## src/rtl/piso_ser_ctrl_if.sv

```systemverilog
// Producer handshake and bit-serial consumer bundle for piso_ser_ctrl.
// master = the environment side, slave = the controller side.
interface piso_ser_ctrl_if #(
  parameter int WIDTH = 4
);
  logic             in_valid;
  logic [WIDTH-1:0] in_data;
  logic             in_ready;
  logic             ser_en;
  logic             sout;
  logic             sout_valid;
  logic             sof;
  logic             eof;
  logic             busy;

  modport master (
    output in_valid, in_data, ser_en,
    input  in_ready, sout, sout_valid, sof, eof, busy
  );

  modport slave (
    input  in_valid, in_data, ser_en,
    output in_ready, sout, sout_valid, sof, eof, busy
  );
endinterface

```

## src/rtl/piso_ser_ctrl.sv

```systemverilog
// Parallel-in/serial-out sequencer: one-word holding buffer, shift register and
// IDLE/SHIFT/GAP framing FSM with first/last-bit strobes. All outputs registered.
module piso_ser_ctrl #(
  parameter int          WIDTH     = 4,
  parameter int unsigned GAP       = 0,
  parameter bit          LSB_FIRST = 1'b1
) (
  input logic            clk,
  input logic            rst_n,
  piso_ser_ctrl_if.slave bus
);
  localparam int               CNT_W    = $clog2(WIDTH);
  localparam logic [CNT_W-1:0] CNT_LAST = CNT_W'(WIDTH - 1);
  localparam logic [CNT_W-1:0] CNT_ONE  = CNT_W'(1);
  localparam bit               HAS_GAP  = (GAP > 0);
  localparam logic [7:0]       GAP_LOAD = HAS_GAP ? 8'(GAP - 1) : 8'd0;

  localparam logic [1:0] S_IDLE  = 2'd0;
  localparam logic [1:0] S_SHIFT = 2'd1;
  localparam logic [1:0] S_GAP   = 2'd2;

  logic [1:0]       state_q, state_d;
  logic [WIDTH-1:0] sr_q, sr_d;
  logic [CNT_W-1:0] cnt_q, cnt_d;
  logic [7:0]       gap_q, gap_d;
  logic [WIDTH-1:0] hold_buf_q, hold_buf_d;
  logic             hold_full_q, hold_full_d;
  logic             in_ready_q, in_ready_d;
  logic             sout_q, sout_d;
  logic             sout_valid_q, sout_valid_d;
  logic             sof_q, sof_d;
  logic             eof_q, eof_d;
  logic             busy_q, busy_d;
  logic             load_s;
  logic             accept_s;

  function automatic logic out_bit(input logic [WIDTH-1:0] sr);
    return LSB_FIRST ? sr[0] : sr[WIDTH-1];
  endfunction

  function automatic logic [WIDTH-1:0] shift_next(input logic [WIDTH-1:0] sr);
    return LSB_FIRST ? {1'b0, sr[WIDTH-1:1]} : {sr[WIDTH-2:0], 1'b0};
  endfunction

  assign accept_s = bus.in_valid & in_ready_q;

  // Framing FSM, shift datapath and holding-buffer next state.
  always_comb begin
    state_d     = state_q;
    sr_d        = sr_q;
    cnt_d       = cnt_q;
    gap_d       = gap_q;
    hold_buf_d  = hold_buf_q;
    hold_full_d = hold_full_q;
    load_s      = 1'b0;

    case (state_q)
      S_IDLE: begin
        if (hold_full_q) begin
          load_s = 1'b1;
        end else begin
          state_d = S_IDLE;
        end
      end
      S_SHIFT: begin
        if (!bus.ser_en) begin
          state_d = S_SHIFT;
        end else if (cnt_q != CNT_LAST) begin
          sr_d  = shift_next(sr_q);
          cnt_d = cnt_q + CNT_ONE;
        end else if (HAS_GAP) begin
          state_d = S_GAP;
          gap_d   = GAP_LOAD;
        end else if (hold_full_q) begin
          load_s = 1'b1;
        end else begin
          state_d = S_IDLE;
        end
      end
      S_GAP: begin
        if (gap_q != 8'd0) begin
          gap_d = gap_q - 8'd1;
        end else if (hold_full_q) begin
          load_s = 1'b1;
        end else begin
          state_d = S_IDLE;
        end
      end
      default: begin
        state_d = S_IDLE;
      end
    endcase

    // A load needs hold_full and an accept needs it clear, so they are exclusive.
    if (load_s) begin
      sr_d        = hold_buf_q;
      cnt_d       = {CNT_W{1'b0}};
      state_d     = S_SHIFT;
      hold_full_d = 1'b0;
    end else if (accept_s) begin
      hold_buf_d  = bus.in_data;
      hold_full_d = 1'b1;
    end else begin
      hold_full_d = hold_full_q;
    end
  end

  // Output decode from next state so every port comes straight from a flop.
  always_comb begin
    sout_valid_d = (state_d == S_SHIFT);
    sout_d       = sout_valid_d & out_bit(sr_d);
    sof_d        = sout_valid_d & (cnt_d == {CNT_W{1'b0}});
    eof_d        = sout_valid_d & (cnt_d == CNT_LAST);
    busy_d       = (state_d != S_IDLE) | hold_full_d;
    in_ready_d   = ~hold_full_d;
  end

  // State and output registers; reset also discards any in-flight frame.
  always_ff @(posedge clk or negedge rst_n) begin
    if (!rst_n) begin
      state_q      <= S_IDLE;
      sr_q         <= {WIDTH{1'b0}};
      cnt_q        <= {CNT_W{1'b0}};
      gap_q        <= 8'd0;
      hold_buf_q   <= {WIDTH{1'b0}};
      hold_full_q  <= 1'b0;
      in_ready_q   <= 1'b0;
      sout_q       <= 1'b0;
      sout_valid_q <= 1'b0;
      sof_q        <= 1'b0;
      eof_q        <= 1'b0;
      busy_q       <= 1'b0;
    end else begin
      state_q      <= state_d;
      sr_q         <= sr_d;
      cnt_q        <= cnt_d;
      gap_q        <= gap_d;
      hold_buf_q   <= hold_buf_d;
      hold_full_q  <= hold_full_d;
      in_ready_q   <= in_ready_d;
      sout_q       <= sout_d;
      sout_valid_q <= sout_valid_d;
      sof_q        <= sof_d;
      eof_q        <= eof_d;
      busy_q       <= busy_d;
    end
  end

  assign bus.in_ready   = in_ready_q;
  assign bus.sout       = sout_q;
  assign bus.sout_valid = sout_valid_q;
  assign bus.sof        = sof_q;
  assign bus.eof        = eof_q;
  assign bus.busy       = busy_q;
endmodule

```

## src/flat_wrapper.sv

```systemverilog
// flat-port wrapper written by rule: the top's interface ports become plain ports
module piso_ser_ctrl_flat 
#(
  parameter int          WIDTH     = 4,
  parameter int unsigned GAP       = 0,
  parameter bit          LSB_FIRST = 1'b1
)
  (clk, rst_n, bus_in_valid, bus_in_data, bus_ser_en, bus_in_ready, bus_sout, bus_sout_valid, bus_sof, bus_eof, bus_busy);
  piso_ser_ctrl_if #(.WIDTH(WIDTH)) bus_i ();
  input logic clk;
  input logic rst_n;
  input wire logic [$bits(bus_i.in_valid)-1:0] bus_in_valid;
  input wire logic [$bits(bus_i.in_data)-1:0] bus_in_data;
  input wire logic [$bits(bus_i.ser_en)-1:0] bus_ser_en;
  output wire logic [$bits(bus_i.in_ready)-1:0] bus_in_ready;
  output wire logic [$bits(bus_i.sout)-1:0] bus_sout;
  output wire logic [$bits(bus_i.sout_valid)-1:0] bus_sout_valid;
  output wire logic [$bits(bus_i.sof)-1:0] bus_sof;
  output wire logic [$bits(bus_i.eof)-1:0] bus_eof;
  output wire logic [$bits(bus_i.busy)-1:0] bus_busy;
  assign bus_i.in_valid = bus_in_valid;
  assign bus_i.in_data = bus_in_data;
  assign bus_i.ser_en = bus_ser_en;
  assign bus_in_ready = bus_i.in_ready;
  assign bus_sout = bus_i.sout;
  assign bus_sout_valid = bus_i.sout_valid;
  assign bus_sof = bus_i.sof;
  assign bus_eof = bus_i.eof;
  assign bus_busy = bus_i.busy;
  piso_ser_ctrl #(.WIDTH(WIDTH), .GAP(GAP), .LSB_FIRST(LSB_FIRST)) u_core (.clk(clk), .rst_n(rst_n), .bus(bus_i));
endmodule
```

## config.mk

```make
export PLATFORM = ihp-sg13g2
export DESIGN_NAME = piso_ser_ctrl_flat
export DESIGN_NICKNAME = d
export VERILOG_FILES = /design/src/rtl/piso_ser_ctrl_if.sv /design/src/rtl/piso_ser_ctrl.sv /design/src/flat_wrapper.sv
export SDC_FILE = /design/constraint.sdc
export NUM_CORES = 1
export LEC_CHECK = 0
export ABC_CLOCK_PERIOD_IN_PS = 1400
export BUFFER_PORTS_ARGS = -buffer_cell sg13g2_buf_1
export CORE_UTILIZATION = 50
export DETAILED_ROUTE_END_ITERATION = 8
export PLACE_DENSITY = 0.78
export SETUP_SLACK_MARGIN = 0.4
export SYNTH_ARGS = -nofsm -noshare
export SYNTH_HDL_FRONTEND = slang
export SYNTH_SLANG_ARGS = --single-unit
```

## constraint.sdc

```tcl
create_clock -name clk -period 1.4 [get_ports clk]
set_input_delay 0.07 -clock clk [delete_from_list [all_inputs] [get_ports clk]]
set_output_delay 0.07 -clock clk [all_outputs]
set_load 0.02 [all_outputs]
```

==> results.toml, run 1 <==
[timing]
hold_slack_ns = 0.0486
tightest_slew_ns = 0.228
slew_headroom_pct = 90.9
fin_crit_ns = 1.00
finClkSkew_ns = 0.0105
setup_viol = 0
fin_crit_sh_pct = 71.8
hold_violations = 0
fmax_ghz = 0.995
slew_viol_final = 0
rsz0062_at_grt = "yes"
drv_fanout = 0
fin_tns_setup_ns = 0

[final_layout]
diodes = 0
final_layout_size_suffix_gt1_share_pct = 19.9
area_delta_synth_final_pct = 16.7
fin_cells = 161
design_area_um2 = 2620
fin_nets = 169
fill_cells = 229

[setup_path]
cp_slowest_stage_delay_ns = 0.22
critPathKind = "reg -> reg"
arrival_ns = 1.08
path_cells = "or4_1, nor2_2, buf_2, a21o_1, o21ai_1"
worstSetupStartpoint = "u_core.gap_q[0]"
reg2reg_from = "u_core.gap_q[0]"
r2r_setup_slack_ns = 0.40
critPathLaunchType = "flop"
crit_path_end_kind = "flop"
r2r_cells = 5
critPathMaxFanout = 5
crit_end = "u_core.sr_q[1]"
critical_path.slowest_cell = "dfrbpq_2"
critPathRequiredTime_ns = 1.48
r2r-end = "u_core.sr_q[1]"

[synth]
synth-seq-area-share_pct = 56.7
synth_cells = 117
synth_nets = 125
syn_area_um2 = 2250
ys_warn_count = 1
post-synth-top-area-fraction_pct = 56.7
syn_avg_cell_area_um2 = 19.2
synth_cell_type_count = 29
ys_top_cells_by_area = "dfrbpq_1 (57%), mux2_1 (6.5%), o21ai_1 (5.6%)"
yosysTopAreaCell = "dfrbpq_1"
ys_ff_latch = 26

[die]
io_pins = 14
chipHeight_um = 102
initial_core_util_pct = 52.4
rows = 17
die_w_um = 102
coreArea_um2 = 4290
die-area_um2 = 10400
num_tap_cells = 0

[pwr]
intPower_uw = 1670
power_switching_uw = 540
p_comb_share_pct = 27.1
power_uw = 2210
cellLeakagePower_uw = 0.117
p_per_area_nw_per_um2 = 843
p_clk_share_pct = 10.1
seq_power_share_pct = 62.8
swShare_pct = 24.4
peakVddDrop_mv = 8.00

[clock_network]
cts_tree = "done"
htree_num_levels = 2
cts_inserted_buffers = 5
cts_root_buffer = "buf_2"
path_clk_slew_ns = 0.08
cts_buffer_depth = 2
insertion_delay_ns = 0.21
cts_sinks = 26

[place]
place_area_um2 = 2360
gp_congestion = 0.464
io_buffer_count = 13
place_hpwl_um = 2480
dpl.cell_count = 133

[global_routing]
grt-ovfl-total = 0
grt_max_degree = 9
antenna_found_initial = 0
grt_pass1_wl_um = 6020
grt_pass1_vias = 955
track_usage_pct = 5.29

[routing]
wl_per_cell_um = 23.0
drt_pre_antenna_iters = 4
dr.first_iter.drc_count = 76
drt_wl_total_um = 3710
detailroute.wirelength.metal3_um = 1470
final_antenna_net_count = 0
drc_errors = 0
vias_per_cell = 6.42
dr_wl_metal4_um = 170
wirelength_metal2_um = 2070
num_vias = 1034

[hold_path]
min_path_type = "in -> reg"

[run_status]
outcome = "finished, final reports clean"

[job]
max-cap-violations = 0
-- cells in the mapped netlist --
library cell,count
nor4_1,1
nor3_1,3
mux2_1,8
and2_1,5
nand3_1,2
o21ai_1,14
a21o_1,5
nor4_2,1
buf_1,1
or4_1,3
a21oi_1,8
and3_1,1
or2_1,2
inv_1,7
nor2b_2,1
a221oi_1,3
or3_1,2
buf_2,1
nand2b_1,3
nor2_2,1
nor2b_1,6
xor2_1,1
nor2_1,3
dfrbpq_1,26
a21oi_2,1
nand3b_1,3
buf_4,1
nand2_1,3
nand2b_2,1
-- cells in the final DEF, fill, tap and decap left out, types with 4 or more instances in the layout --
master / n
a21o_1: 4
buf_2: 9
inv_1: 9
a21oi_1: 7
dfrbpq_1: 15
mux2_1: 8
and2_1: 5
o21ai_1: 14
buf_1: 34
dfrbpq_2: 11
nor2b_1: 4
-- layout make-up --
cell class / instances / area, um2 / area share (%)
sequential: 26 / 1290 / 49.3
multi-input combinational: 81 / 924 / 35.2
clock buffer: 5 / 45.4 / 1.73
inverter: 7 / 38.1 / 1.45
clock inverter: 2 / 10.9 / 0.415
timing repair buffer: 40 / 312 / 11.9
-- per-stage QoR --
step | setup slack (ns) | utilization, %
floorplan | 0.401 | -
global placement | 0.337 | 55.1
detailed placement | 0.308 | 55.1
CTS | 0.402 | 59.2
global route | 0.329 | 61.2
finish | 0.395 | 61.2
-- sequential cells by signal, indices dropped and copies added (netlist names) --
signal,cells
u_core.bus.sout,1
u_core.bus.sof,1
u_core.hold_buf_q,4
u_core.state_q,1
u_core.bus.busy,1
u_core.sr_q,4
u_core.bus.in_ready,1
u_core.hold_full_q,1
u_core.gap_q,8
u_core.bus.sout_valid,1
u_core.bus.eof,1
u_core.cnt_q,2
-- routing by layer --
layer | global-route usage (%) | part of all wire [%] | vias to the layer above
Metal1 | - | - | 523
Metal2 | 14.6 | 56 | 472
Metal3 | 7.23 | 40 | 39
Metal4 | 0.422 | 4.6 | 0
Metal5 | 0 | 0 | -
-- worst min-delay path by stage --
stage | start | endpoint | slack, ns | cells past startpoint
after detailed placement | bus_ser_en | u_core.bus.sof | 0.26 | 2
after floorplan | bus_ser_en | u_core.bus.sof | 0.15 | 1
final | bus_in_data[2] | u_core.hold_buf_q[2] | 0.05 | 2
after global placement | bus_in_data[3] | u_core.hold_buf_q[3] | 0.26 | 2
after global routing | bus_in_data[1] | u_core.hold_buf_q[1] | 0.03 | 2
after CTS | bus_in_data[2] | u_core.hold_buf_q[2] | 0.04 | 2
-- cells by family after synthesis --
logic type | share of synthesized area [%]
and+or+nand+nor | 18.9
xor gates and xnor gates | 0.646
muxes | 6.46
buffers and inverters | 3.07
AOI/OAI and AO/OA | 14.3
DFF | 56.7
-- what timing repair did --
| item | 4_1_cts | 5_1_grt |
|---|---|---|
| hold buffers | 0 | 0 |
| pin swaps | 3 | 9 |
| setup buffers | 12 | 9 |
| resized for setup | 7 | 8 |
| setup endpoints to repair | 16 | 22 |
-- power groups by stage --
stage	registers, uW	logic, uW	clock network, uW
after floorplan	1410	412	0
after global routing	1410	663	254
final	1390	599	223
after detailed placement	1410	537	0
after CTS	1390	579	229
after global placement	1400	526	0
-- worst max-delay path, delay by kind of cell, from the launching register on --
family | cells | cell delay [ns]
AOI/OAI and AO/OA | 2 | 0.21
DFF | 1 | 0.22
buffers and inverters | 1 | 0.11
and+or+nand+nor | 2 | 0.33
Note: power is estimated with default switching activity, not from simulation.
==> run 2: changes to the inputs <==
Settings changed: ABC_CLOCK_PERIOD_IN_PS 1400 to 900, PLACE_DENSITY 0.78 to 0.81.
Clock period 1.4 ns to 0.9 ns, I/O delays scaled along.
==> results.toml, run 2 (synthesis results as in run 1) <==
[final_layout]
diodes = 0
fin_cells = 185
fin_nets = 192
mostFrequentLayoutCells = "buf_1 (42), buf_2 (15), o21ai_1 (14)"
design_area_um2 = 3040
fill_cells = 192
final_layout_size_suffix_gt1_share_pct = 30.3
top_register = "u_core.gap_q"
largest_reg_flops = 8
area_delta_synth_final_pct = 35.2
final_common_cell = "buf_1"
top_regs = "u_core.gap_q x8, u_core.hold_buf_q x4, u_core.sr_q x4"

[routing]
num_vias = 1043
dr_wl_metal4_um = 164
dr.first_iter.drc_count = 53
drt_wl_total_um = 3910
top_layer = "Metal4"
wl_per_cell_um = 21.2
vias_per_cell = 5.64
drc_errors = 0
wirelength_metal2_um = 2290
detailroute.wirelength.metal3_um = 1460
drt_pre_antenna_iters = 4
final_antenna_net_count = 0

[setup_path]
path_delay_family = "simple AND/OR/NAND/NOR gates"
crit_top_cell = "buf_2"
critPathMaxFanout = 4
critPathKind = "reg -> reg"
cp_slowest_stage_delay_ns = 0.24
critPathRequiredTime_ns = 0.98
critPathLaunchType = "flop"
arrival_ns = 1.09
path_buf_inv = 2
crit_path_end_kind = "flop"
path_cells = "or4_1, nor2_2, buf_2, buf_2, a221oi_1, o21ai_1"
critical_path.slowest_cell = "or4_1"

[die]
initial_core_util_pct = 52.4
die_w_um = 102
num_tap_cells = 0
rows = 17
coreArea_um2 = 4290
chipHeight_um = 102
die-area_um2 = 10400
io_pins = 14

[timing]
tightest_slew_ns = 0.241
slew_headroom_pct = 90.4
setup_viol = 25
hold_slack_ns = 0.0164
fmax_ghz = 0.989
fin_crit_ns = 1.01
hold_violations = 0
slew_viol_final = 0
finClkSkew_ns = 0.0113
setup_ws_ns = -0.111
fin_crit_sh_pct = 112
drv_fanout = 0
rsz0062_at_grt = "yes"
fin_tns_setup_ns = -1.64

[clock_network]
cts_inserted_buffers = 5
cts_buffer_depth = 2
cts_tree = "done"
cts_sinks = 26
cts_root_buffer = "buf_2"
htree_num_levels = 2
path_clk_slew_ns = 0.08
insertion_delay_ns = 0.21

[place]
place_area_um2 = 2580
place_hpwl_um = 2890
gp_congestion = 0.487
io_buffer_count = 13
dpl.cell_count = 160

[job]
max-cap-violations = 0

[hold_path]
min_path_type = "in -> reg"

[global_routing]
grt-ovfl-total = 0
grt_pass1_wl_um = 6300
grt_max_degree = 9
antenna_found_initial = 0
track_usage_pct = 5.61
grt_pass1_vias = 1007

[pwr]
p_per_area_nw_per_um2 = 1260
cellLeakagePower_uw = 0.102
peakVddDrop_mv = 6.65

[run_status]
violations = "negative setup slack"
outcome = "complete, but fails checks"
run 2: changes by cell type in the layout (fill, tap and decap cells not counted), moves of 3 or more:
cell and change:
buf_8 +7, dlygate4sd3_1 +3, buf_2 +6, a21oi_2 +4, a21oi_1 -4, buf_1 +8
run 2: timing repair:
item	4_1_cts	5_1_grt
setup buffers	10	4
gates cloned	0	0
hold buffers	0	3
endpoints found under the setup margin	32	32
hold endpoints to repair	0	3
resized for setup	33	12
pin swaps	16	7
run 2: through the flow:
stage               total power (uW)  setup slack [ns]  util, %
global route                    4010            -0.197     70.9
detailed placement              3140            -0.101     60.2
global placement                3090           -0.0750     60.2
finish                          3830            -0.111     70.9
floorplan                       2850           -0.0970        -
CTS                             3750           -0.0950     67.6
run 2: cell type report:
type / instances / area [um2] / area share (%)
clock buffer: 6 / 52.6 / 1.73
clock inverter: 2 / 10.9 / 0.358
inverter: 7 / 38.1 / 1.25
multi-input combinational: 81 / 978 / 32.2
sequential: 26 / 1300 / 42.7
timing repair buffer: 63 / 662 / 21.8
run 2: report_power, final:
part | switching [uW] | internal [uW]
Sequential | 140 | 2050
Clock | 241 | 131
Combinational | 533 | 738
Total | 914 | 2910
run 2: routing by layer:
metal	vias to the layer above	GRT usage, %
Metal1	573	-
Metal2	439	16.2
Metal3	31	7.23
Metal4	0	0.375
Metal5	-	0
run 2: worst paths after layout:
kind                                        endpoint                  from  cells past startpoint  slack [ns]
max in group asynchronous             u_core.bus.eof                 rst_n                      2        0.46
worst max register to register        u_core.sr_q[1]       u_core.gap_q[6]                      6       -0.11
worst min-delay path            u_core.hold_buf_q[0]        bus_in_data[0]                      2        0.02
worst min register to register        u_core.sr_q[3]  u_core.hold_buf_q[3]                      1        0.33
worst max-delay path                  u_core.sr_q[1]       u_core.gap_q[6]                      6       -0.11
min in group asynchronous       u_core.hold_buf_q[3]                 rst_n                      1        0.12
==> run 3: changes to the inputs <==
Settings changed: ABC_CLOCK_PERIOD_IN_PS 900 to 950, PLACE_DENSITY 0.81 to 0.78, SETUP_SLACK_MARGIN 0.4 to 0.3.
Clock period 0.9 ns to 0.95 ns, I/O delays scaled along.
==> results.toml, run 3 (synthesis results as in run 1) <==
[run_status]
outcome = "complete, but fails checks"
violations = "negative setup slack"

[place]
place_hpwl_um = 2760
dpl.cell_count = 159
io_buffer_count = 13
place_area_um2 = 2560
gp_congestion = 0.474

[die]
rows = 17
die_w_um = 102
coreArea_um2 = 4290
initial_core_util_pct = 52.4
num_tap_cells = 0
die-area_um2 = 10400
chipHeight_um = 102
io_pins = 14

[pwr]
peakVddDrop_mv = 7.98
cellLeakagePower_uw = 0.106
power_uw = 3280
p_per_area_nw_per_um2 = 1170

[timing]
drv_fanout = 0
slew_headroom_pct = 90.9
slew_viol_final = 0
fin_tns_setup_ns = -0.817
tightest_slew_ns = 0.227
fin_crit_ns = 1.03
fmax_ghz = 0.975
setup_viol = 20
rsz0062_at_grt = "yes"
setup_ws_ns = -0.0755
finClkSkew_ns = 0.0116
hold_violations = 0
fin_crit_sh_pct = 108

[setup_path]
path_cells = "or4_1, nor2_2, buf_1, buf_2, a21oi_2, a21o_1"
critPathLaunchType = "flop"
path_depth = 6
r2r_cells = 6
reg2reg_from = "u_core.gap_q[6]"
cp_slowest_stage_delay_ns = 0.23
critPathRequiredTime_ns = 1.05
crit_path_end_kind = "flop"
path_delay_family = "simple AND/OR/NAND/NOR gates"
arrival_ns = 1.12
r2r_setup_slack_ns = -0.08
critPathMaxFanout = 6
r2r-end = "u_core.hold_full_q"
worstSetupStartpoint = "u_core.gap_q[6]"
critPathKind = "reg -> reg"
critical_path.slowest_cell = "or4_1"
path_buf_inv = 2

[hold_path]
holdPathEnd = "u_core.hold_buf_q[2]"
hold_start = "bus_in_data[2]"
min_path_type = "in -> reg"
hold_depth = 2

[final_layout]
largest_reg_flops = 8
area_delta_synth_final_pct = 24.7
design_area_um2 = 2800
fin_nets = 188
final_layout_size_suffix_gt1_share_pct = 18.2
diodes = 0
top_regs = "u_core.gap_q x8, u_core.hold_buf_q x4, u_core.sr_q x4"
fill_cells = 234
final_common_cell = "buf_1"
top_register = "u_core.gap_q"
mostFrequentLayoutCells = "buf_1 (51), dfrbpq_1 (20), o21ai_1 (14)"
fin_cells = 181
utilization_pct = 65.4

[routing]
dr.first_iter.drc_count = 53
drt_wl_total_um = 3720
drc_errors = 0
wl_per_cell_um = 20.5
dr_wl_metal4_um = 156
detailroute.wirelength.metal3_um = 1400
final_antenna_net_count = 0
num_vias = 1037
vias_per_cell = 5.73
drt_pre_antenna_iters = 4
wirelength_metal2_um = 2160

[global_routing]
track_usage_pct = 5.37
grt_max_degree = 9
grt-ovfl-total = 0
grt_pass1_vias = 1032
grt_pass1_wl_um = 6110
antenna_found_initial = 0

[clock_network]
cts_buffer_depth = 2
path_clk_slew_ns = 0.08
cts_root_buffer = "buf_2"
htree_num_levels = 2
cts_tree = "done"
cts_sinks = 26
cts_inserted_buffers = 5
insertion_delay_ns = 0.21

[job]
max-cap-violations = 0
## run 3: worst max path at each step
stage | endpoint | slack (ns)
after floorplan | u_core.gap_q[6] | -0.05
final | u_core.hold_full_q | -0.08
after global placement | u_core.hold_buf_q[3] | -0.03
after detailed placement | u_core.hold_buf_q[3] | -0.05
after global routing | u_core.bus.sof | -0.14
after CTS | u_core.sr_q[0] | -0.05
## run 3: metal layers
layer	vias to the layer above	track usage [%]	share of wire, %
Metal1	559	-	-
Metal2	448	15.0	58
Metal3	30	7.47	38
Metal4	0	0.141	4.2
Metal5	-	0	0
## run 3: through the flow
step / hold slack, ns / setup WS (ns)
after floorplan: 0.129 / -0.0470
after global placement: 0.241 / -0.0252
after detailed placement: 0.238 / -0.0548
after CTS: 0.0101 / -0.0525
after global routing: 0.000607 / -0.136
final: 0.0203 / -0.0755
## run 3: power breakdown
group / internal, uW / switching (uW)
logic: 446 / 456
registers: 1920 / 110
clock network: 124 / 223
## run 3: timing repair
action | CTS | global route
setup buffers | 10 | 2
gates resized for setup | 7 | 8
gates cloned | 0 | 0
endpoints found under the setup margin | 26 | 26
hold buffers | 0 | 2
endpoints found under the hold margin | 0 | 2
pin swaps | 11 | 4
## run 3: area by class of cell
| type | count | area (um2) | area share [%] |
|---|---|---|---|
| Sequential cell | 26 | 1280 | 45.8 |
| Multi-Input combinational cell | 81 | 958 | 34.2 |
| Timing Repair Buffer | 59 | 459 | 16.4 |
| Clock buffer | 6 | 52.6 | 1.88 |
| Inverter | 7 | 38.1 | 1.36 |
| Clock inverter | 2 | 10.9 | 0.388 |
